Note: the PDK is modified. The flow below ran on ASAP7 with modified .lib files, in which the cells' delays, pin capacitances and power were randomly rescaled. The results are therefore not those of the original ASAP7. The other PDK files (.lef, .gds, wire RC) are unchanged.

==> config.mk <==
export PLATFORM = asap7
export DESIGN_NAME = instr_encoder
export DESIGN_NICKNAME = d
export VERILOG_FILES = /design/src/rtl/instr_encoder.sv
export SDC_FILE = /design/constraint.sdc
export NUM_CORES = 1
export LEC_CHECK = 0
export ABC_AREA = 1
export BC_NLDM_LIB_FILES = /design/modified/asap7sc7p5t_AO_RVT_FF_nldm_211120.lib /design/modified/asap7sc7p5t_INVBUF_RVT_FF_nldm_220122.lib /design/modified/asap7sc7p5t_OA_RVT_FF_nldm_211120.lib /design/modified/asap7sc7p5t_SIMPLE_RVT_FF_nldm_211120.lib /design/modified/asap7sc7p5t_SEQ_RVT_FF_nldm_220123.lib
export BUFFER_PORTS_ARGS = -buffer_cell BUFx4_ASAP7_75t_R
export CAP_MARGIN = 20
export CORE_ASPECT_RATIO = 1.75
export CORE_MARGIN = 1.5
export CORE_UTILIZATION = 57
export CORNER = BC
export CTS_CLUSTER_DIAMETER = 20
export DETAILED_ROUTE_END_ITERATION = 8
export HOLD_SLACK_MARGIN = 6.0
export PLACE_DENSITY_LB_ADDON = 0.1
export RECOVER_POWER = 50
export SLEW_MARGIN = 40
export SYNTH_ARGS = -nofsm -noshare
export SYNTH_HDL_FRONTEND = slang
export SYNTH_SLANG_ARGS = --single-unit
==> constraint.sdc <==
# times in ps, capacitances in fF
create_clock -name i_clk -period 610 [get_ports i_clk]
set_input_delay 61 -clock i_clk [delete_from_list [all_inputs] [get_ports i_clk]]
set_output_delay 61 -clock i_clk [all_outputs]
set_load 1 [all_outputs]
==> src/rtl/instr_encoder.sv <==
//============================================================================
// Module   : instr_encoder (with package mips_pkg)
// Purpose  : Encodes mnemonic + register/immediate fields into 32-bit MIPS
//            words and streams them into instruction memory through a
//            one-deep registered write port, one word per cycle.
// Config   : `define ENC_NOP_PAD_EN to insert one NOP after each BEQ/JUMP.
// Revision : 1.0 - initial release
//============================================================================
`default_nettype none

package mips_pkg;

   localparam int DATA_32_W = 32;

   // Mnemonics presented on the request port
   typedef enum logic [4:0] {
      NEM_ZERO  = 5'd0,
      NEM_ADD   = 5'd1,
      NEM_AND   = 5'd2,
      NEM_OR    = 5'd3,
      NEM_SLT   = 5'd4,
      NEM_SUB   = 5'd5,
      NEM_XOR   = 5'd6,
      NEM_SRA   = 5'd7,
      NEM_SRL   = 5'd8,
      NEM_SLL   = 5'd9,
      NEM_MULT  = 5'd10,
      NEM_ADDI  = 5'd11,
      NEM_ADDIU = 5'd12,
      NEM_BEQ   = 5'd13,
      NEM_LW    = 5'd14,
      NEM_SW    = 5'd15,
      NEM_ABS   = 5'd16,
      NEM_JUMP  = 5'd17
   } t_instr_pnmen;

   // Primary opcodes
   localparam logic [5:0] OP_ZERO  = 6'h00;
   localparam logic [5:0] OP_JUMP  = 6'h02;
   localparam logic [5:0] OP_BEQ   = 6'h04;
   localparam logic [5:0] OP_ADDI  = 6'h08;
   localparam logic [5:0] OP_ADDIU = 6'h09;
   localparam logic [5:0] OP_ABS   = 6'h1F;
   localparam logic [5:0] OP_LW    = 6'h23;
   localparam logic [5:0] OP_SW    = 6'h2B;

   // R-type function codes
   localparam logic [5:0] FN_SLL  = 6'h00;
   localparam logic [5:0] FN_SRL  = 6'h02;
   localparam logic [5:0] FN_SRA  = 6'h03;
   localparam logic [5:0] FN_MULT = 6'h18;
   localparam logic [5:0] FN_ADD  = 6'h20;
   localparam logic [5:0] FN_SUB  = 6'h22;
   localparam logic [5:0] FN_AND  = 6'h24;
   localparam logic [5:0] FN_OR   = 6'h25;
   localparam logic [5:0] FN_XOR  = 6'h26;
   localparam logic [5:0] FN_SLT  = 6'h2A;

endpackage

module instr_encoder
   import mips_pkg::*;
#(
   parameter int IMEM_DEPTH = 64,
   parameter int ADDR_W     = $clog2(IMEM_DEPTH)
) (
   input  logic                 i_clk,
   input  logic                 i_rst_n,
   input  logic                 i_start,
   input  logic [ADDR_W-1:0]    i_base_addr,
   input  logic                 i_in_valid,
   output logic                 o_in_ready,
   input  t_instr_pnmen         i_in_nem,
   input  logic [4:0]           i_in_rs,
   input  logic [4:0]           i_in_rt,
   input  logic [4:0]           i_in_rd,
   input  logic [4:0]           i_in_shamt,
   input  logic [15:0]          i_in_imm,
   input  logic [25:0]          i_in_target,
   output logic                 o_wr_valid,
   input  logic                 i_wr_ready,
   output logic [ADDR_W-1:0]    o_wr_addr,
   output logic [DATA_32_W-1:0] o_wr_data,
   output logic                 o_full,
   output logic                 o_err,
   output logic [ADDR_W:0]      o_words
);

   localparam logic [ADDR_W-1:0] c_LAST_ADDR = ADDR_W'(IMEM_DEPTH - 1);
   localparam logic [ADDR_W-1:0] c_ADDR_ONE  = ADDR_W'(1);
   localparam logic [ADDR_W:0]   c_WORD_ONE  = (ADDR_W + 1)'(1);

   typedef enum logic [1:0] {
      IDLE = 2'd0,
      RUN  = 2'd1,
      PAD  = 2'd2,
      FULL = 2'd3
   } t_state;

   t_state                 r_state;
   t_state                 w_state_nxt;
   logic                   r_wr_valid;
   logic [ADDR_W-1:0]      r_wr_addr;
   logic [DATA_32_W-1:0]   r_wr_data;
   logic [ADDR_W:0]        r_words;
   logic                   r_err;
   logic                   r_pad_sent;

   logic [DATA_32_W-1:0]   w_enc;
   logic                   w_illegal;
   logic                   w_is_branch;
   logic                   w_hs;
   logic                   w_last;
   logic                   w_slot_free;
   logic                   w_in_ready;
   logic                   w_accept;
   logic                   w_pad_load;

   // A branch/jump diverts the FSM through PAD only when padding is built in
`ifdef ENC_NOP_PAD_EN
   assign w_is_branch = (i_in_nem == NEM_BEQ) || (i_in_nem == NEM_JUMP);
`else
   assign w_is_branch = 1'b0;
`endif

   assign w_hs        = r_wr_valid & i_wr_ready;
   assign w_last      = (r_wr_addr == c_LAST_ADDR);
   // Output slot can take a new word: empty or draining, and never refilled
   // behind the word that targets the last address (no wrap-around).
   assign w_slot_free = (~r_wr_valid | i_wr_ready) & ~(r_wr_valid & w_last);
   assign w_accept    = i_in_valid & w_in_ready;

   // Mnemonic to machine-word encoder; unknown codes yield a NOP and flag error
   always_comb begin
      w_enc     = '0;
      w_illegal = 1'b0;
      case (i_in_nem)
         NEM_ZERO:  w_enc = '0;
         NEM_ADD:   w_enc = {OP_ZERO, i_in_rs, i_in_rt, i_in_rd, i_in_shamt, FN_ADD};
         NEM_AND:   w_enc = {OP_ZERO, i_in_rs, i_in_rt, i_in_rd, i_in_shamt, FN_AND};
         NEM_OR:    w_enc = {OP_ZERO, i_in_rs, i_in_rt, i_in_rd, i_in_shamt, FN_OR};
         NEM_SLT:   w_enc = {OP_ZERO, i_in_rs, i_in_rt, i_in_rd, i_in_shamt, FN_SLT};
         NEM_SUB:   w_enc = {OP_ZERO, i_in_rs, i_in_rt, i_in_rd, i_in_shamt, FN_SUB};
         NEM_XOR:   w_enc = {OP_ZERO, i_in_rs, i_in_rt, i_in_rd, i_in_shamt, FN_XOR};
         NEM_SRA:   w_enc = {OP_ZERO, i_in_rs, i_in_rt, i_in_rd, i_in_shamt, FN_SRA};
         NEM_SRL:   w_enc = {OP_ZERO, i_in_rs, i_in_rt, i_in_rd, i_in_shamt, FN_SRL};
         // An all-zero SLL naturally encodes to 32'h0, the canonical NOP
         NEM_SLL:   w_enc = {OP_ZERO, i_in_rs, i_in_rt, i_in_rd, i_in_shamt, FN_SLL};
         NEM_MULT:  w_enc = {OP_ZERO, i_in_rs, i_in_rt, i_in_rd, i_in_shamt, FN_MULT};
         NEM_ADDI:  w_enc = {OP_ADDI,  i_in_rs, i_in_rt, i_in_imm};
         NEM_ADDIU: w_enc = {OP_ADDIU, i_in_rs, i_in_rt, i_in_imm};
         NEM_BEQ:   w_enc = {OP_BEQ,   i_in_rs, i_in_rt, i_in_imm};
         NEM_LW:    w_enc = {OP_LW,    i_in_rs, i_in_rt, i_in_imm};
         NEM_SW:    w_enc = {OP_SW,    i_in_rs, i_in_rt, i_in_imm};
         NEM_ABS:   w_enc = {OP_ABS,   i_in_rs, i_in_rt, 16'h0000};
         NEM_JUMP:  w_enc = {OP_JUMP,  i_in_target};
         default:   w_illegal = 1'b1;
      endcase
   end

   // Next-state and handshake decode; start overrides everything
   always_comb begin
      w_state_nxt = r_state;
      w_in_ready  = 1'b0;
      w_pad_load  = 1'b0;
      case (r_state)
         RUN: begin
            w_in_ready = ~i_start & w_slot_free;
            if (w_hs && w_last) begin
               w_state_nxt = FULL;
            end else if (i_in_valid && w_in_ready && w_is_branch) begin
               w_state_nxt = PAD;
            end
         end
         PAD: begin
            w_pad_load = ~i_start & ~r_pad_sent & w_slot_free;
            if (w_hs && w_last) begin
               w_state_nxt = FULL;
            end else if (w_hs && r_pad_sent) begin
               w_state_nxt = RUN;
            end
         end
         default: begin
            w_state_nxt = r_state;
         end
      endcase
      if (i_start) begin
         w_state_nxt = RUN;
      end
   end

   // FSM state register
   always_ff @(posedge i_clk or negedge i_rst_n) begin
      if (!i_rst_n) begin
         r_state <= IDLE;
      end else begin
         r_state <= w_state_nxt;
      end
   end

   // Output word register, address/word counters and sticky error
   always_ff @(posedge i_clk or negedge i_rst_n) begin
      if (!i_rst_n) begin
         r_wr_valid <= 1'b0;
         r_wr_addr  <= '0;
         r_wr_data  <= '0;
         r_words    <= '0;
         r_err      <= 1'b0;
         r_pad_sent <= 1'b0;
      end else if (i_start) begin
         r_wr_valid <= 1'b0;
         r_wr_addr  <= i_base_addr;
         r_wr_data  <= '0;
         r_words    <= '0;
         r_err      <= 1'b0;
         r_pad_sent <= 1'b0;
      end else begin
         if (w_hs) begin
            r_wr_valid <= 1'b0;
            r_words    <= r_words + c_WORD_ONE;
            if (!w_last) begin
               r_wr_addr <= r_wr_addr + c_ADDR_ONE;
            end
            // Pad word drained (or memory filled): padding round complete
            if (r_pad_sent || w_last) begin
               r_pad_sent <= 1'b0;
            end
         end
         if (w_accept) begin
            r_wr_valid <= 1'b1;
            r_wr_data  <= w_enc;
            if (w_illegal) begin
               r_err <= 1'b1;
            end
         end
         if (w_pad_load) begin
            r_wr_valid <= 1'b1;
            r_wr_data  <= '0;
            r_pad_sent <= 1'b1;
         end
      end
   end

   assign o_in_ready = w_in_ready;
   assign o_wr_valid = r_wr_valid;
   assign o_wr_addr  = r_wr_addr;
   assign o_wr_data  = r_wr_data;
   assign o_full     = (r_state == FULL);
   assign o_err      = r_err;
   assign o_words    = r_words;

endmodule

`default_nettype wire

==> asap7_excerpts/config.mk <==
# Some lines of asap7/config.mk
# A value set with ?= is a default, which the design's own settings replace.
export DONT_USE_CELLS          = *x1p*_ASAP7* *xp*_ASAP7*
export DONT_USE_CELLS          += SDF* ICG*
export IO_PLACER_H             ?= M4
export IO_PLACER_V             ?= M5
export PLACE_DENSITY ?= 0.60
export MIN_ROUTING_LAYER       ?= M2
export MIN_CLK_ROUTING_LAYER   ?= M4
export MAX_ROUTING_LAYER       ?= M7
==> asap7_excerpts/tech.lef <==
# Some lines of asap7/lef/asap7_tech_1x_201209.lef
LAYER M2
  TYPE ROUTING ;
  DIRECTION HORIZONTAL ;
  WIDTH 0.018 ;
  PITCH 0.045 0.036 ;
END M2
LAYER M3
  TYPE ROUTING ;
  DIRECTION VERTICAL ;
  PITCH 0.036 ;
  WIDTH 0.018 ;
END M3
LAYER M4
  TYPE ROUTING ;
  DIRECTION HORIZONTAL ;
  PITCH 0.048 ;
  WIDTH 0.024 ;
END M4
LAYER M5
  TYPE ROUTING ;
  DIRECTION VERTICAL ;
  PITCH 0.048 ;
  WIDTH 0.024 ;
END M5
LAYER M6
  TYPE ROUTING ;
  DIRECTION HORIZONTAL ;
  PITCH 0.064 ;
  WIDTH 0.032 ;
END M6
LAYER M7
  TYPE ROUTING ;
  DIRECTION VERTICAL ;
  PITCH 0.064 ;
  WIDTH 0.032 ;
  TYPE ROUTING ;
  DIRECTION VERTICAL ;
END M7
# Some lines of asap7/lef/asap7sc7p5t_28_R_1x_220121a.lef
SITE asap7sc7p5t
  CLASS CORE ;
  SIZE 0.054 BY 0.270 ;
END asap7sc7p5t
==> asap7_excerpts/setRC.tcl <==
# Some lines of asap7/setRC.tcl
# kohm/um and fF/um, for estimates until the routed wires are extracted.
set_layer_rc -layer M2 -resistance 4.62311E-02 -capacitance 1.84542E-01
set_layer_rc -layer M3 -resistance 3.63251E-02 -capacitance 1.53955E-01
set_layer_rc -layer M4 -resistance 2.03083E-02 -capacitance 1.89434E-01
set_layer_rc -layer M5 -resistance 1.93005E-02 -capacitance 1.71593E-01
set_layer_rc -layer M6 -resistance 1.18619E-02 -capacitance 1.76146E-01
set_layer_rc -layer M7 -resistance 1.25311E-02 -capacitance 1.47030E-01
set_wire_rc -signal -resistance 3.23151E-02 -capacitance 1.73323E-01
set_wire_rc -clock -resistance 5.13971E-02 -capacitance 1.44549E-01
==> asap7_excerpts/modified/cells.lib <==
/* modified .lib (not the original values) */
/* An excerpt, not the whole library; the values are the modified ones that the flow read. It holds,
   for a selection of cell families, the type with the most instances after synthesis of run 1. It
   also covers part of the worst setup path after synthesis of run 1. Some of that path's arcs have
   their delay table, with only the index points near the path's slews and loads. Of an arc's
   conditions, only those that set its delay on the path are kept. Further tables are examples, with
   their first few index points only. All files have the units and conditions of the first. Other
   cells, attributes and tables are omitted. */
/* /design/modified/asap7sc7p5t_AO_RVT_FF_nldm_211120.lib (modified) */
library (asap7sc7p5t_AO_RVT_FF_nldm_211120) {
  delay_model : table_lookup;
  capacitive_load_unit (1,ff);
  leakage_power_unit : "1pW";
  time_unit : "1ps";
  voltage_unit : "1V";
  nom_voltage : 0.77;
  lu_table_template (delay_template_7x7_x1) {
    variable_1 : input_net_transition;
    variable_2 : total_output_net_capacitance;
  }
  cell (AO21x1_ASAP7_75t_R) {
    area : 0.08748;
    leakage_power () {
      value : 91.8569;
    }
    pin (Y) {
      direction : output;
      function : "(A1 * A2) + (B)";
      max_capacitance : 46.08;
      timing () {
        related_pin : "B";
        timing_sense : positive_unate;
        timing_type : combinational;
        when : "(!A1 * A2)";
        cell_fall (delay_template_7x7_x1) {
          index_1 ("5, 10, 20");
          index_2 ("0.72, 1.44");
          values ( \
            "27.1245, 31.0757", \
            "29.1423, 33.0966", \
            "32.9226, 36.9162" \
          );
        }
      }
    }
    pin (A1) {
      direction : input;
      capacitance : 0.558007;
    }
    pin (A2) {
      direction : input;
      capacitance : 0.570756;
    }
    pin (B) {
      direction : input;
      capacitance : 0.571017;
    }
  }
  cell (AOI21x1_ASAP7_75t_R) {
    area : 0.11664;
    pin (Y) {
      direction : output;
      function : "(!A1 * !B) + (!A2 * !B)";
      max_capacitance : 23.04;
      timing () {
        related_pin : "B";
        timing_sense : negative_unate;
        timing_type : combinational;
        when : "(A1 * !A2)";
        cell_rise (delay_template_7x7_x1) {
          index_1 ("10, 20");
          index_2 ("1.44, 2.88, 5.76");
          values ( \
            "19.8423, 26.605, 39.9561", \
            "25.077, 32.3661, 45.7773" \
          );
        }
      }
    }
    pin (A1) {
      direction : input;
      capacitance : 1.11581;
    }
    pin (A2) {
      direction : input;
      capacitance : 0.980793;
    }
    pin (B) {
      direction : input;
      capacitance : 1.11746;
    }
  }
}
/* /design/modified/asap7sc7p5t_INVBUF_RVT_FF_nldm_220122.lib (modified) */
library (asap7sc7p5t_INVBUF_RVT_FF_nldm_211120) {
  lu_table_template (delay_template_7x7_x1) {
    variable_1 : input_net_transition;
    variable_2 : total_output_net_capacitance;
  }
  cell (BUFx12f_ASAP7_75t_R) {
    area : 0.26244;
    pin (Y) {
      direction : output;
      function : "A";
      max_capacitance : 368.64;
      timing () {
        related_pin : "A";
        timing_sense : positive_unate;
        timing_type : combinational;
        cell_fall (delay_template_7x7_x1) {
          index_1 ("20, 40");
          index_2 ("5.76, 11.52");
          values ( \
            "24.9598, 27.5671", \
            "31.412, 34.1529" \
          );
        }
      }
    }
    pin (A) {
      direction : input;
      capacitance : 2.83591;
    }
  }
  cell (BUFx2_ASAP7_75t_R) {
    area : 0.0729;
    leakage_power () {
      value : 109.593;
    }
    pin (Y) {
      direction : output;
      function : "A";
      max_capacitance : 92.16;
    }
    pin (A) {
      direction : input;
      capacitance : 0.628976;
    }
  }
  cell (BUFx6f_ASAP7_75t_R) {
    area : 0.1458;
    pin (Y) {
      direction : output;
      function : "A";
      max_capacitance : 184.32;
      timing () {
        related_pin : "A";
        timing_sense : positive_unate;
        timing_type : combinational;
        cell_fall (delay_template_7x7_x1) {
          index_1 ("5, 10, 20, 40");
          index_2 ("5.76, 11.52, 23.04");
          values ( \
            "19.6736, 23.7299, 30.9255", \
            "22.1765, 26.2626, 33.4437", \
            "26.7654, 30.7766, 37.9537", \
            "33.4332, 37.6305, 44.9624" \
          );
        }
      }
    }
    pin (A) {
      direction : input;
      capacitance : 1.45314;
    }
  }
  cell (INVx1_ASAP7_75t_R) {
    area : 0.04374;
    leakage_power () {
      value : 40.4441;
    }
    pin (Y) {
      direction : output;
      function : "!A";
      max_capacitance : 46.08;
      timing () {
        related_pin : "A";
        timing_sense : negative_unate;
        timing_type : combinational;
        cell_rise (delay_template_7x7_x1) {
          index_1 ("5, 10, 20");
          index_2 ("0.72, 1.44, 2.88");
          values ( \
            "5.14806, 7.10554, 10.9386", \
            "6.61307, 8.77241, 12.5882", \
            "8.68634, 11.5546, 16.0743" \
          );
        }
      }
    }
    pin (A) {
      direction : input;
      capacitance : 0.60167;
    }
  }
}
/* /design/modified/asap7sc7p5t_OA_RVT_FF_nldm_211120.lib (modified) */
library (asap7sc7p5t_OA_RVT_FF_nldm_211120) {
  lu_table_template (delay_template_7x7_x1) {
    variable_1 : input_net_transition;
    variable_2 : total_output_net_capacitance;
  }
  power_lut_template (power_template_7x7_x1) {
    variable_1 : input_transition_time;
    variable_2 : total_output_net_capacitance;
  }
  cell (OAI21x1_ASAP7_75t_R) {
    area : 0.11664;
    leakage_power () {
      value : 88.8274;
    }
    pin (Y) {
      direction : output;
      function : "(!A1 * !A2) + (!B)";
      max_capacitance : 46.08;
      timing () {
        related_pin : "A1";
        timing_sense : negative_unate;
        timing_type : combinational;
        cell_rise (delay_template_7x7_x1) {
          index_1 ("10, 20");
          index_2 ("0.72, 1.44, 2.88");
          values ( \
            "14.9724, 18.0653, 24.1633", \
            "19.0927, 22.9182, 29.4503" \
          );
        }
      }
      timing () {
        related_pin : "B";
        timing_sense : negative_unate;
        timing_type : combinational;
        when : "(!A1 * A2)";
        cell_fall (delay_template_7x7_x1) {
          index_1 ("20, 40");
          index_2 ("1.44, 2.88, 5.76");
          values ( \
            "19.2518, 24.9828, 34.747", \
            "24.2823, 31.7456, 43.9835" \
          );
        }
      }
      internal_power () {
        related_pin : "B";
        when : "(!A1 * A2)";
        rise_power (power_template_7x7_x1) {
          index_1 ("5, 10, 20");
          index_2 ("0.72, 1.44, 2.88");
          values ( \
            "0.412465, 0.42044, 0.431532", \
            "0.402909, 0.407722, 0.417891", \
            "0.403023, 0.406676, 0.410481" \
          );
        }
      }
    }
    pin (A1) {
      direction : input;
      capacitance : 1.01615;
    }
    pin (A2) {
      direction : input;
      capacitance : 0.884714;
    }
    pin (B) {
      direction : input;
      capacitance : 1.13069;
    }
  }
}
/* /design/modified/asap7sc7p5t_SIMPLE_RVT_FF_nldm_211120.lib (modified) */
library (asap7sc7p5t_SIMPLE_RVT_FF_nldm_250407) {
  lu_table_template (delay_template_7x7) {
    variable_1 : input_net_transition;
    variable_2 : total_output_net_capacitance;
  }
  power_lut_template (power_template_7x7) {
    variable_1 : input_transition_time;
    variable_2 : total_output_net_capacitance;
  }
  cell (AND2x2_ASAP7_75t_R) {
    area : 0.08748;
    cell_leakage_power : 91.3895;
    leakage_power () {
      value : 91.3895;
    }
    pin (Y) {
      direction : output;
      function : "(A * B)";
      max_capacitance : 92.16;
    }
    pin (A) {
      direction : input;
      capacitance : 0.593803;
    }
    pin (B) {
      direction : input;
      capacitance : 0.605862;
    }
  }
  cell (AND3x2_ASAP7_75t_R) {
    area : 0.10206;
    pin (Y) {
      direction : output;
      function : "(A * B * C)";
      max_capacitance : 92.16;
      timing () {
        related_pin : "A";
        timing_sense : positive_unate;
        timing_type : combinational;
        cell_rise (delay_template_7x7) {
          index_1 ("40, 80");
          index_2 ("2.88, 5.76");
          values ( \
            "38.4448, 44.5266", \
            "46.0122, 52.0396" \
          );
        }
      }
    }
    pin (A) {
      direction : input;
      capacitance : 0.686832;
    }
    pin (B) {
      direction : input;
      capacitance : 0.642952;
    }
    pin (C) {
      direction : input;
      capacitance : 0.677794;
    }
  }
  cell (NAND3x1_ASAP7_75t_R) {
    area : 0.16038;
    cell_leakage_power : 128.812;
    leakage_power () {
      value : 128.812;
    }
    pin (Y) {
      direction : output;
      function : "(!A) + (!B) + (!C)";
      max_capacitance : 46.08;
      timing () {
        related_pin : "A";
        timing_sense : negative_unate;
        timing_type : combinational;
        cell_rise (delay_template_7x7) {
          index_1 ("5, 10");
          index_2 ("0.72, 1.44");
          values ( \
            "11.6926, 15.2303", \
            "14.3155, 17.7683" \
          );
        }
      }
      internal_power () {
        related_pin : "C";
        rise_power (power_template_7x7) {
          index_1 ("5, 10, 20");
          index_2 ("0.72, 1.44, 2.88");
          values ( \
            "1.00883, 1.01077, 1.01189", \
            "0.992804, 0.994614, 0.999021", \
            "0.981135, 0.982878, 0.986206" \
          );
        }
      }
    }
    pin (A) {
      direction : input;
      capacitance : 1.6622;
    }
    pin (B) {
      direction : input;
      capacitance : 1.61689;
    }
    pin (C) {
      direction : input;
      capacitance : 1.56009;
    }
  }
  cell (NOR2x1_ASAP7_75t_R) {
    area : 0.08748;
    cell_leakage_power : 54.5888;
    leakage_power () {
      value : 54.5888;
    }
    pin (Y) {
      direction : output;
      function : "(!A * !B)";
      max_capacitance : 46.08;
      timing () {
        related_pin : "A";
        timing_sense : negative_unate;
        timing_type : combinational;
        cell_rise (delay_template_7x7) {
          index_1 ("5, 10");
          index_2 ("0.72, 1.44, 2.88");
          values ( \
            "11.6695, 14.9185, 21.2731", \
            "13.7656, 17.1183, 23.5047" \
          );
        }
      }
    }
    pin (A) {
      direction : input;
      capacitance : 1.28554;
    }
    pin (B) {
      direction : input;
      capacitance : 1.30294;
    }
  }
  cell (OR2x2_ASAP7_75t_R) {
    area : 0.08748;
    cell_leakage_power : 101.459;
    leakage_power () {
      value : 101.459;
    }
    pin (Y) {
      direction : output;
      function : "(A) + (B)";
      max_capacitance : 92.16;
      timing () {
        related_pin : "A";
        timing_sense : positive_unate;
        timing_type : combinational;
        cell_rise (delay_template_7x7) {
          index_1 ("5, 10");
          index_2 ("1.44, 2.88, 5.76");
          values ( \
            "23.7109, 27.6207, 34.5132", \
            "26.3017, 30.2014, 37.1066" \
          );
        }
      }
    }
    pin (A) {
      direction : input;
      capacitance : 0.585601;
    }
    pin (B) {
      direction : input;
      capacitance : 0.583483;
    }
  }
  cell (TIEHIx1_ASAP7_75t_R) {
    area : 0.04374;
    cell_leakage_power : 0.622689;
    leakage_power () {
      value : 0.622689;
    }
    pin (H) {
      direction : output;
      function : "1";
    }
  }
}
/* /design/modified/asap7sc7p5t_SEQ_RVT_FF_nldm_220123.lib (modified) */
library (asap7sc7p5t_SEQ_RVT_FF_nldm_220123) {
  lu_table_template (delay_template_7x7) {
    variable_1 : input_net_transition;
    variable_2 : total_output_net_capacitance;
  }
  power_lut_template (passive_power_template_7x1) {
    variable_1 : input_transition_time;
  }
  cell (DFFASRHQNx1_ASAP7_75t_R) {
    area : 0.37908;
    leakage_power () {
      value : 148.723;
    }
    pin (QN) {
      direction : output;
      function : "IQN";
      max_capacitance : 46.08;
      timing () {
        related_pin : "CLK";
        timing_sense : non_unate;
        timing_type : rising_edge;
        cell_rise (delay_template_7x7) {
          index_1 ("5, 10, 20");
          index_2 ("0.72, 1.44");
          values ( \
            "42.4855, 46.5472", \
            "44.2279, 48.3011", \
            "47.3418, 51.4156" \
          );
        }
      }
    }
    pin (CLK) {
      direction : input;
      capacitance : 0.49812;
      internal_power () {
        when : "(!D * !RESETN * !SETN * !QN)";
        rise_power (passive_power_template_7x1) {
          index_1 ("5, 10, 20");
          values ( \
            "0.18063, 0.178016, 0.175485" \
          );
        }
      }
    }
    pin (D) {
      direction : input;
      capacitance : 0.617195;
    }
    pin (RESETN) {
      direction : input;
      capacitance : 0.79488;
    }
    pin (SETN) {
      direction : input;
      capacitance : 1.15282;
    }
    ff (IQN,IQNN) {
      clear : "!SETN";
      clocked_on : "CLK";
      next_state : "!D";
      preset : "!RESETN";
    }
  }
}
The following results are with the modified .lib, not the original.
=== Cells and area after synthesis of run 1, for the excerpt's cell types ===
{| class="wikitable"
|+ Instances and area
! library cell !! number !! total area (um2)
|-
| INVx1 || 112 || 4.899
|-
| OAI21x1 || 54 || 6.299
|-
| DFFASRHQNx1 || 50 || 18.954
|-
| AND2x2 || 38 || 3.324
|-
| NAND3x1 || 31 || 4.972
|-
| AO21x1 || 17 || 1.487
|-
| NOR2x1 || 10 || 0.875
|-
| AOI21x1 || 7 || 0.816
|-
| BUFx2 || 6 || 0.437
|-
| BUFx6f || 4 || 0.583
|-
| BUFx12f || 3 || 0.787
|-
| OR2x2 || 3 || 0.262
|-
| AND3x2 || 2 || 0.204
|-
| TIEHIx1 || 1 || 0.044
|-
| types not in the excerpt (16) || 95 || 8.923
|-
| all cells || 433 || 52.867
|}

=== Worst setup path after synthesis of run 1, arc by arc ===
OpenSTA, ideal clock, no wires.

* Path kind: input to register
* Input arrival: 61.0 ps

{| class="wikitable"
|+ Arc by arc
! library cell !! arc !! edge in and out !! input slew (ps) !! load (fF) !! arc delay (ps)
|-
| BUFx6f || A to Y || fall to fall || 0.0 || 6.70 || 17.8
|-
| AO21x1 || B to Y || fall to fall || 13.4 || 1.12 || 32.6
|-
| AOI21x1 || B to Y || fall to rise || 16.6 || 3.22 || 32.0
|-
| AND3x2 || A to Y || rise to rise || 45.7 || 3.54 || 40.9
|-
| OAI21x1 || B to Y || rise to fall || 21.4 || 1.45 || 19.6
|-
| BUFx6f || A to Y || fall to fall || 24.9 || 13.70 || 33.8
|-
| BUFx12f || A to Y || fall to fall || 22.9 || 9.92 || 27.8
|-
| OAI21x1 || A1 to Y || fall to rise || 13.3 || 0.62 || 15.9
|}

* Arrival time: 281.4 ps
* Required time: 591.8 ps
* Slack: 310.4 ps

The following results are with the modified .lib, not the original.
==> summary.md, run 1 <==
| Metric | Value |
|---|---|
| Hold Crit Start | `i_base_addr[4]` |
| Worst-case clock buffer depth | `2` |
| Remaining DRCs | `0` |
| Post-detail-place hpwl | `974 um` |
| Share of layout cells above drive strength 1 | `31.7%` |
| Antenna viol nets, final | `0` |
| Hold depth | `3` |
| First DRT Iteration DRCs | `75` |
| Hold Crit Class | `in -> reg` |
| Yosys warns | `1` |
| Area grow syn2layout | `31.4%` |
| CP max-delay cell | `NAND2x1` |
| Critical Path, Cell by Cell | `INVx1, AO21x1, AOI21x1, AOI21x1, BUFx3, NAND2x1, OAI22x1` |
| Post-synth top area share | `35.9%` |
| GR Util All Layers | `9.00%` |
| Int Power | `0.117 mW` |
| WP data arrival | `430 ps` |
| Max VDD drop | `1.58 mV` |
| R2r startpoint | `o_wr_valid` |
| Post-synthesis sequential element count | `50` |
| Routed wire length | `1170 um` |
| Slew @ Worst Pin | `255 ps` |
| Ports | `127` |
| Combinational fraction of design power | `38.9%` |
| Area of the multi-input gates | `26.3 um2` |
| CTS tree | `done` |
| Htree depth | `2` |
| Die ar. | `162 um2` |
| Setup Skew | `3.80 ps` |
| Hold Buf Count CTS | `0` |
| Layout Nets | `678` |
| Clk Latency, worst-skew pair | `67 ps` |
| Core footprint | `89.9 um2` |
| Seq pwr share | `22.8%` |
| Crit Path Category | `reg -> reg` |
| Vias in the first global route | `4027` |
| Final setup vio count | `0` |
| Mapped Area | `52.9 um2` |
| Period utilization | `60.7%` |
| CP Capture Type | `register` |
| Overall Power | `0.202 mW` |
| Hold endpoint | `o_wr_addr[4]` |
| Synth top cells by count | `112 x INVx1, 54 x OAI21x1, 50 x DFFASRHQNx1` |
| Routability cong. | `0.549` |
| Seq/Total Area, Yosys | `35.9%` |
| Filler Cell Count | `484` |
| Post-synthesis async set-or-reset flop share | `100%` |
| Worst EP required | `670 ps` |
| Clk root buf | `BUFx4` |
| Post-CTS setup repair buffer count | `0` |
| Syn Inst Count | `433` |
| Max Cap Viol | `0` |
| Sw power | `0.0854 mW` |
| Congestion Overflow GR | `0` |
| Drt pass-1 iters | `4` |
| Hold Vio Cnt, Final | `0` |
| Status | `completed` |
| Post-layout min period | `370 ps` |
| Clock network fraction of total power | `38.3%` |
| RSZ-0062 raised after global routing | `false` |
| Top_reg_cell synth | `DFFASRHQNx1` |
| Switching portion of total power | `42.2%` |
| Maximum clock frequency | `2700 MHz` |
| Fin. max-slew vios | `0` |
| Sink Count | `50` |
| Largest net degree at the start of global routing | `51` |
| Ant diodes | `0` |
| Most numerous cell on the critical path | `AOI21x1` |
| Reg2reg path depth | `7` |
| Clock-pin slew on the worst setup and hold paths | `29 ps` |
| First-pass GRT wire length | `1920 um` |
| Starting Density | `58.8%` |
| PostCTS Resize Cnt | `0` |
| Crit start category | `register` |
| Die X | `10.3 um` |
| Most common cell in the synthesized netlist | `INVx1` |
| Storage element area | `19.0 um2` |
| R2r setup slk | `240 ps` |
| DR WL/cell | `1.69 um` |
| Relative slew slack | `20.3%` |
| Port Buffers | `126` |
| TritonCTS Buffers | `5` |
| Largest area contributor in the netlist | `DFFASRHQNx1` |
| Row count | `46` |
| Top cells by area, synth | `DFFASRHQNx1 36%, OAI21x1 12%, NAND3x1 9.4%, INVx1 9.3%, AND2x2 6.3%` |
| Synth cell types | `30` |
| Vias per cell | `5.94` |
| Reg2reg end | `o_wr_data[28]` |
| CP max stage delay | `82 ps` |
| Total number of vias | `4110` |
| Pleak | `42.7 nW` |
| Power per cell area | `2920 mW/mm2` |
| Die height | `15.7 um` |
| Avg Synthesized Cell Area | `0.122 um2` |
| Crit Path Max Fanout | `29` |
| TNS Setup | `0 ps` |
[cell families after synthesis]
group | count (synthesis) | share of synthesized area (%)
other | 1 | 0.0827
AO/OA/AOI/OAI | 92 | 19.6
flip-flops | 50 | 35.9
AND/OR/NAND/NOR | 154 | 30.2
buffers and inverters | 136 | 14.3
[power by group through the flow]
| stage | sequential [mW] | combinational (mW) | clock (mW) |
|---|---|---|---|
| 2_1_floorplan | 0.0472 | 0.0492 | 0 |
| 3_3_place_gp | 0.0474 | 0.0780 | 0 |
| 3_5_place_dp | 0.0476 | 0.0788 | 0 |
| 4_1_cts | 0.0462 | 0.0790 | 0.0780 |
| 5_1_grt | 0.0465 | 0.0829 | 0.0810 |
| 6_report | 0.0462 | 0.0787 | 0.0775 |
[area by class of cell]
type                       count  area share [%]
multi-input combinational    246            37.9
sequential                    50            27.3
timing repair buffer         128            18.7
inverter                     119            7.64
tap                           92            3.86
tie                           50            3.15
clock buffer                   7            1.41
[placed cells by master, fill, tap and decap left out, drive strengths merged, types with 3 or more instances in the layout]
cell,n
AOI21,7
AND2,38
TIEHI,50
NAND3,31
OA21,3
OR2,3
NAND2,30
AND4,5
AO21,17
OAI21,54
OAI22,4
NOR2,10
BUF,135
DFFASRHQN,50
AND3,34
INV,119
[how the worst max path moves through the flow]
stage / from / to / slack, ps / cells after the start
final: o_wr_valid / o_wr_data[28] / 240 / 7
after global routing: o_wr_addr[4] / o_wr_data[28] / 224 / 8
after CTS: o_wr_addr[0] / o_wr_data[28] / 243 / 8
after detailed placement: i_start / o_wr_data[30] / 210 / 7
after global placement: i_start / o_wr_data[30] / 217 / 7
after floorplan: i_start / o_wr_data[0] / 310 / 8
[registers in the layout, indices dropped and copies added (netlist names)]
register and count:
o_wr_data 32, r_state 2, o_wr_addr 6, o_wr_valid 1, r_pad_sent 1, o_err 1, o_words 7
[critical path, delay by kind of cell (launching register included)]
family,cells,cell delay (ps)
compound gates,4,130
buf+inv,2,87
flops,1,49
simple gates,1,82
[metal layers]
metal / vias up / track usage [%] / wire, um
M7: - / 0 / 0
M6: 0 / 0 / 0
M5: 0 / 4.35 / 85
M4: 67 / 3.48 / 122
M3: 280 / 19.5 / 616
M2: 2132 / 16.4 / 344
M1: 1631 / - / -
[stage by stage]
stage	area, um2	hold slack (ps)	worst slack, ps	cells	util, %
6_report	69.4	28.4	240	692	77.3
3_5_place_dp	68.5	48.6	210	685	76.2
4_1_cts	69.5	19.4	243	692	77.3
2_1_floorplan	55.0	41.6	310	482	-
3_3_place_gp	68.5	47.5	217	685	76.2
5_1_grt	69.4	24.1	224	692	77.3
No activity file was read; power rests on OpenSTA's default activity.
==> inputs of run 2 (changes only) <==
ABC_AREA = 0   (was 1)
CORE_UTILIZATION = 46   (was 57)
clock period = 300 ps   (was 610 ps; I/O delays follow)
The following results are with the modified .lib, not the original.
==> summary.md, run 2 <==
| Metric | Value |
|---|---|
| Crit Path Category | `reg -> out` |
| Ant diodes | `0` |
| Setup Skew | `4.37 ps` |
| Largest net degree at the start of global routing | `51` |
| Yosys warns | `1` |
| Final Cell Area | `63.1 um2` |
| Syn Inst Count | `298` |
| WP data arrival | `293 ps` |
| Relative slew slack | `25.2%` |
| Max VDD drop | `1.82 mV` |
| Top cells by area, synth | `DFFASRHQNx1 45%, AO22x2 6.9%, INVx1 6.0%, AO32x1 4.7%, AO222x2 4.1%` |
| Final setup vio count | `32` |
| Htree depth | `2` |
| Area of the multi-input gates | `19.7 um2` |
| Largest register FFs | `32` |
| Post-synth top area share | `44.7%` |
| Synth cell types | `31` |
| CP max-delay cell | `OR4x2` |
| TritonCTS Buffers | `5` |
| Placed Area | `60.6 um2` |
| First DRT Iteration DRCs | `78` |
| Sink Count | `50` |
| CTS tree | `done` |
| Power per cell area | `5880 mW/mm2` |
| Fin util | `70.2%` |
| Crit start category | `register` |
| Violated checks | `setup timing` |
| Clk root buf | `BUFx4` |
| Post-synthesis async set-or-reset flop share | `100%` |
| Share of layout cells above drive strength 1 | `47.7%` |
| Post-layout min period | `323 ps` |
| Routability cong. | `0.553` |
| Hold Vio Cnt, Final | `0` |
| Worst Path Buf+Inv | `2` |
| Pleak | `37.2 nW` |
| Hold Crit Class | `in -> reg` |
| Mapped Area | `42.4 um2` |
| Post-detail-place hpwl | `954 um` |
| GR Util All Layers | `8.85%` |
| Row count | `46` |
| CP Capture Type | `output pin` |
| Maximum clock frequency | `3090 MHz` |
| Core footprint | `89.9 um2` |
| Commonest non-fill, non-tap cell in the layout | `BUFx4` |
| Fin Hold WS | `8.52 ps` |
| Worst path top cell family by delay | `simple AND/OR/NAND/NOR gates` |
| Post-synthesis sequential element count | `50` |
| First-pass GRT wire length | `1840 um` |
| Vias in the first global route | `3679` |
| Storage element area | `19.0 um2` |
| Area grow syn2layout | `48.6%` |
| Ports | `127` |
| Top_reg_cell synth | `DFFASRHQNx1` |
| Setup WS post-layout | `-23.4 ps` |
| Slew @ Worst Pin | `239 ps` |
| Status | `finished with violations` |
| Die X | `10.3 um` |
| Layout Nets | `576` |
| Congestion Overflow GR | `0` |
| Drt pass-1 iters | `4` |
| Most common cell in the synthesized netlist | `INVx1` |
| Worst EP required | `270 ps` |
| Vias per cell | `6.39` |
| Antenna viol nets, final | `0` |
| Clk Latency, worst-skew pair | `67 ps` |
| Filler Cell Count | `531` |
| CP max stage delay | `58 ps` |
| Die ar. | `161 um2` |
| DR WL/cell | `2.02 um` |
| Avg Synthesized Cell Area | `0.142 um2` |
| Worst-case clock buffer depth | `2` |
| Starting Density | `47.2%` |
| Critical Path, Cell by Cell | `OR4x2, OA211x2, BUFx3, AND3x1, BUFx4f` |
| Largest area contributor in the netlist | `DFFASRHQNx1` |
| Synth top cells by count | `58 x INVx1, 50 x DFFASRHQNx1, 20 x AO22x2` |
| Seq/Total Area, Yosys | `44.7%` |
| Total number of vias | `3765` |
| RSZ-0062 raised after global routing | `true` |
| Die height | `15.7 um` |
| Port Buffers | `126` |
| Period utilization | `108%` |
| Remaining DRCs | `0` |
| Fin. max-slew vios | `0` |
| Max Cap Viol | `0` |
| Most frequent cells in the layout | `129 x BUFx4, 58 x INVx1, 50 x DFFASRHQNx1, 50 x TIEHIx1, 27 x AO22x2` |
| Clock-pin slew on the worst setup and hold paths | `28 ps` |
| Routed wire length | `1190 um` |
| Crit Path Max Fanout | `2` |
[run 2: cell types whose count changed after synthesis, sizes merged, moves of 5 or more]
cell   change
AND2      -30
NAND3     -31
AO32      +15
AO222     +10
XNOR2      +5
AO22      +28
OR3        +9
AOI21      -7
NAND2     -16
INV       -61
OAI21     -52
OR4        +5
AND3      -20
[run 2: what timing repair did]
item	in CTS	in global routing
cloned	5	0
pin swaps	18	19
gates resized for setup	18	3
endpoints found under the setup margin	28	36
setup buffers	2	1
hold endpoints to repair	54	2
hold buffers	6	1
[run 2: path summary, 6_finish.rpt]
check / startpoint / endpoint / slack [ps] / cells after the start
setup / recovery: o_wr_addr[0] / o_in_ready / -23 / 5
hold / removal: i_base_addr[1] / o_wr_addr[1] / 9 / 3
setup reg to reg: o_wr_addr[0] / o_wr_data[12] / -22 / 7
hold reg to reg: o_wr_data[28] / o_wr_data[28] / 47 / 1
max in group asynchronous: i_rst_n / o_wr_addr[5] / 209 / 3
min in group asynchronous: i_rst_n / o_wr_data[12] / 44 / 3
[run 2: metal layers]
metal,up-vias,routed length (um),global-route usage (%)
M5,0,80,3.92
M4,73,114,3.13
M3,263,640,20.0
M7,-,0,0
M6,0,0,0
M1,1411,-,-
M2,2018,352,15.8
[run 2: logic make-up (layout without fill, tap and decap cells)]
family / after synthesis / count (layout) / synth area share (%)
other: 1 / 50 / 0.103
AND/OR/NAND/NOR: 75 / 75 / 16.3
XOR/XNOR: 5 / 5 / 1.89
flip-flops: 50 / 50 / 44.7
AO/OA/AOI/OAI: 91 / 91 / 27.5
buffers and inverters: 76 / 226 / 9.58
[run 2: power by group]
| part | internal, mW | switching, mW | total [mW] |
|---|---|---|---|
| Clock | 0.0513 | 0.0739 | 0.125 |
| Combinational | 0.0835 | 0.0681 | 0.152 |
| Sequential | 0.0890 | 0.00487 | 0.0939 |
[run 2: cell type report]
| cell class | instances | area share (%) |
|---|---|---|
| multi-input cells | 171 | 31.2 |
| flip-flops and latches | 50 | 30.1 |
| repair buffers | 162 | 25.9 |
| well taps | 92 | 4.25 |
| inverters | 58 | 4.02 |
| tie cells | 50 | 3.47 |
| clock buffers | 6 | 1.09 |
[run 2: per-stage QoR]
stage | setup slack, ps | std cells | total power [mW] | TNS (ps)
6_report | -23.4 | 589 | 0.371 | -599
5_1_grt | -31.1 | 589 | 0.385 | -849
4_1_cts | -24.0 | 587 | 0.371 | -542
3_5_place_dp | -10.9 | 568 | 0.239 | -209
3_3_place_gp | -5.93 | 568 | 0.238 | -92.3
2_1_floorplan | -36.7 | 347 | 0.168 | -843
[run 2: worst min-delay path, delay by kind of cell]
family | cells | cell delay [ps]
AO/OA/AOI/OAI | 1 | 22
AND/OR/NAND/NOR | 1 | 17
buffers and inverters | 1 | 23
==> inputs of run 3 (changes only) <==
BUFFER_PORTS_ARGS = -buffer_cell BUFx2_ASAP7_75t_R   (was -buffer_cell BUFx4_ASAP7_75t_R)
The following results are with the modified .lib, not the original.
==> summary.md, run 3 (same netlist as run 2, synthesis figures left out) <==
| Metric | Value |
|---|---|
| Status | `finished with violations` |
| Violated checks | `setup timing` |
| Clock-pin slew on the worst setup and hold paths | `31 ps` |
| Sink Count | `50` |
| Period utilization | `107%` |
| CTS tree | `done` |
| Most frequent cells in the layout | `136 x BUFx2, 60 x INVx1, 50 x DFFASRHQNx1, 50 x TIEHIx1, 27 x AO22x2` |
| Commonest non-fill, non-tap cell in the layout | `BUFx2` |
| Drt pass-1 iters | `4` |
| Starting Density | `47.2%` |
| Hold Vio Cnt, Final | `0` |
| Largest net degree at the start of global routing | `51` |
| Pleak | `32.2 nW` |
| Overall Power | `0.348 mW` |
| Share of layout cells above drive strength 1 | `48.0%` |
| Post-layout min period | `322 ps` |
| Antenna viol nets, final | `0` |
| Dpl ws | `-8.30 ps` |
| Vias per cell | `6.37` |
| Routability cong. | `0.547` |
| Routed wire length | `1190 um` |
| Max Cap Viol | `0` |
| R2r startpoint | `o_wr_addr[2]` |
| Final setup vio count | `32` |
| Crit start category | `register` |
| Max VDD drop | `2.41 mV` |
| Setup Skew | `4.78 ps` |
| Hold Crit Start | `i_in_imm[5]` |
| Core footprint | `89.9 um2` |
| Clk root buf | `BUFx4` |
| Vias in the first global route | `3734` |
| WP data arrival | `292 ps` |
| RSZ-0062 raised after global routing | `true` |
| Ant diodes | `0` |
| Die X | `10.3 um` |
| Total number of vias | `3797` |
| Die ar. | `161 um2` |
| Post-detail-place hpwl | `949 um` |
| First-pass GRT wire length | `1880 um` |
| Setup WS post-layout | `-21.9 ps` |
| Maximum clock frequency | `3110 MHz` |
| Congestion Overflow GR | `0` |
| Slew @ Worst Pin | `247 ps` |
| Layout Nets | `581` |
| Hold Crit Class | `in -> reg` |
| Relative slew slack | `22.7%` |
| TritonCTS Buffers | `5` |
| GR Util All Layers | `8.98%` |
| Clk Latency, worst-skew pair | `68 ps` |
| Fin util | `66.5%` |
| Worst-case clock buffer depth | `2` |
| Fin. max-slew vios | `0` |
| Worst EP required | `270 ps` |
| Ports | `127` |
| Row count | `46` |
| First DRT Iteration DRCs | `95` |
| Critical Path Source | `o_wr_addr[2]` |
| DR WL/cell | `2.00 um` |
| Port Buffers | `126` |
| Crit Path Category | `reg -> out` |
| Crit Path Max Fanout | `2` |
| Remaining DRCs | `0` |
| Htree depth | `2` |
| Die height | `15.7 um` |
| Area grow syn2layout | `40.9%` |
| Power per cell area | `5820 mW/mm2` |
| Largest register FFs | `32` |
| CP Capture Type | `output pin` |
-- run 3: cell count changes in the layout (fill, tap and decap cells not counted) --
cell    change
INVx3       +1
BUFx8       -1
BUFx2     +127
BUFx4     -124
BUFx3       +3
BUFx4f      -1
INVx1       +2
-- run 3: metrics by stage --
step | hold WS [ps] | cells | TNS, ps | cell area [um2]
after global routing | 9.49 | 596 | -748 | 59.8
after detailed placement | 47.6 | 570 | -149 | 57.1
after floorplan | 10.6 | 347 | -843 | 44.6
after CTS | 10.1 | 596 | -495 | 59.7
after global placement | 47.2 | 570 | -75.6 | 57.1
final | 11.4 | 596 | -521 | 59.8
-- run 3: path summary, 6_finish.rpt --
kind / end / slack, ps / depth (start not counted)
worst max-delay path: o_in_ready / -22 / 5
worst max register to register: o_wr_data[18] / -18 / 7
worst min-delay path: o_wr_data[5] / 11 / 3
worst min register to register: o_wr_data[31] / 46 / 1
max in group asynchronous: r_pad_sent / 221 / 2
min in group asynchronous: o_wr_data[13] / 21 / 2
-- run 3: layer usage --
layer  up-vias  GRT usage [%]  wire [um]
M5           0           4.07         86
M7           -              0          0
M1        1423              -          -
M2        2026           16.0        360
M3         271           20.5        640
M6           0              0          0
M4          77           2.88        106
-- run 3: report_power, final --
part / switching, mW / total, mW / internal [mW] / leakage (nW)
registers: 0.00503 / 0.0941 / 0.0890 / 4.05
logic: 0.0684 / 0.135 / 0.0662 / 27.6
clock network: 0.0797 / 0.119 / 0.0397 / 0.581
total: 0.153 / 0.348 / 0.195 / 32.2
-- run 3: area by class of cell --
cell class	instances	area, um2
Clock inverter	3	0.160
Inverter	58	2.54
Sequential cell	50	19.0
Tap cell	92	2.68
Tie cell	50	2.19
Clock buffer	5	0.510
Timing Repair Buffer	167	13.1
Multi-Input combinational cell	171	19.7
Fill cell	530	30.1
-- run 3: what timing repair did --
action,CTS,global route
setup buffers,3,0
hold buffers,11,0
resized for setup,14,5
pin swaps,23,15
cloned,4,0
endpoints found under the hold margin,57,0
endpoints found under the setup margin,28,34
-- run 3: worst max-delay path: stages (launching register included) --
cell,delay (ps)
DFFASRHQNx1,55
OR4x2,57
OA211x2,44
BUFx3,26
AND3x1,20
BUFx3,22
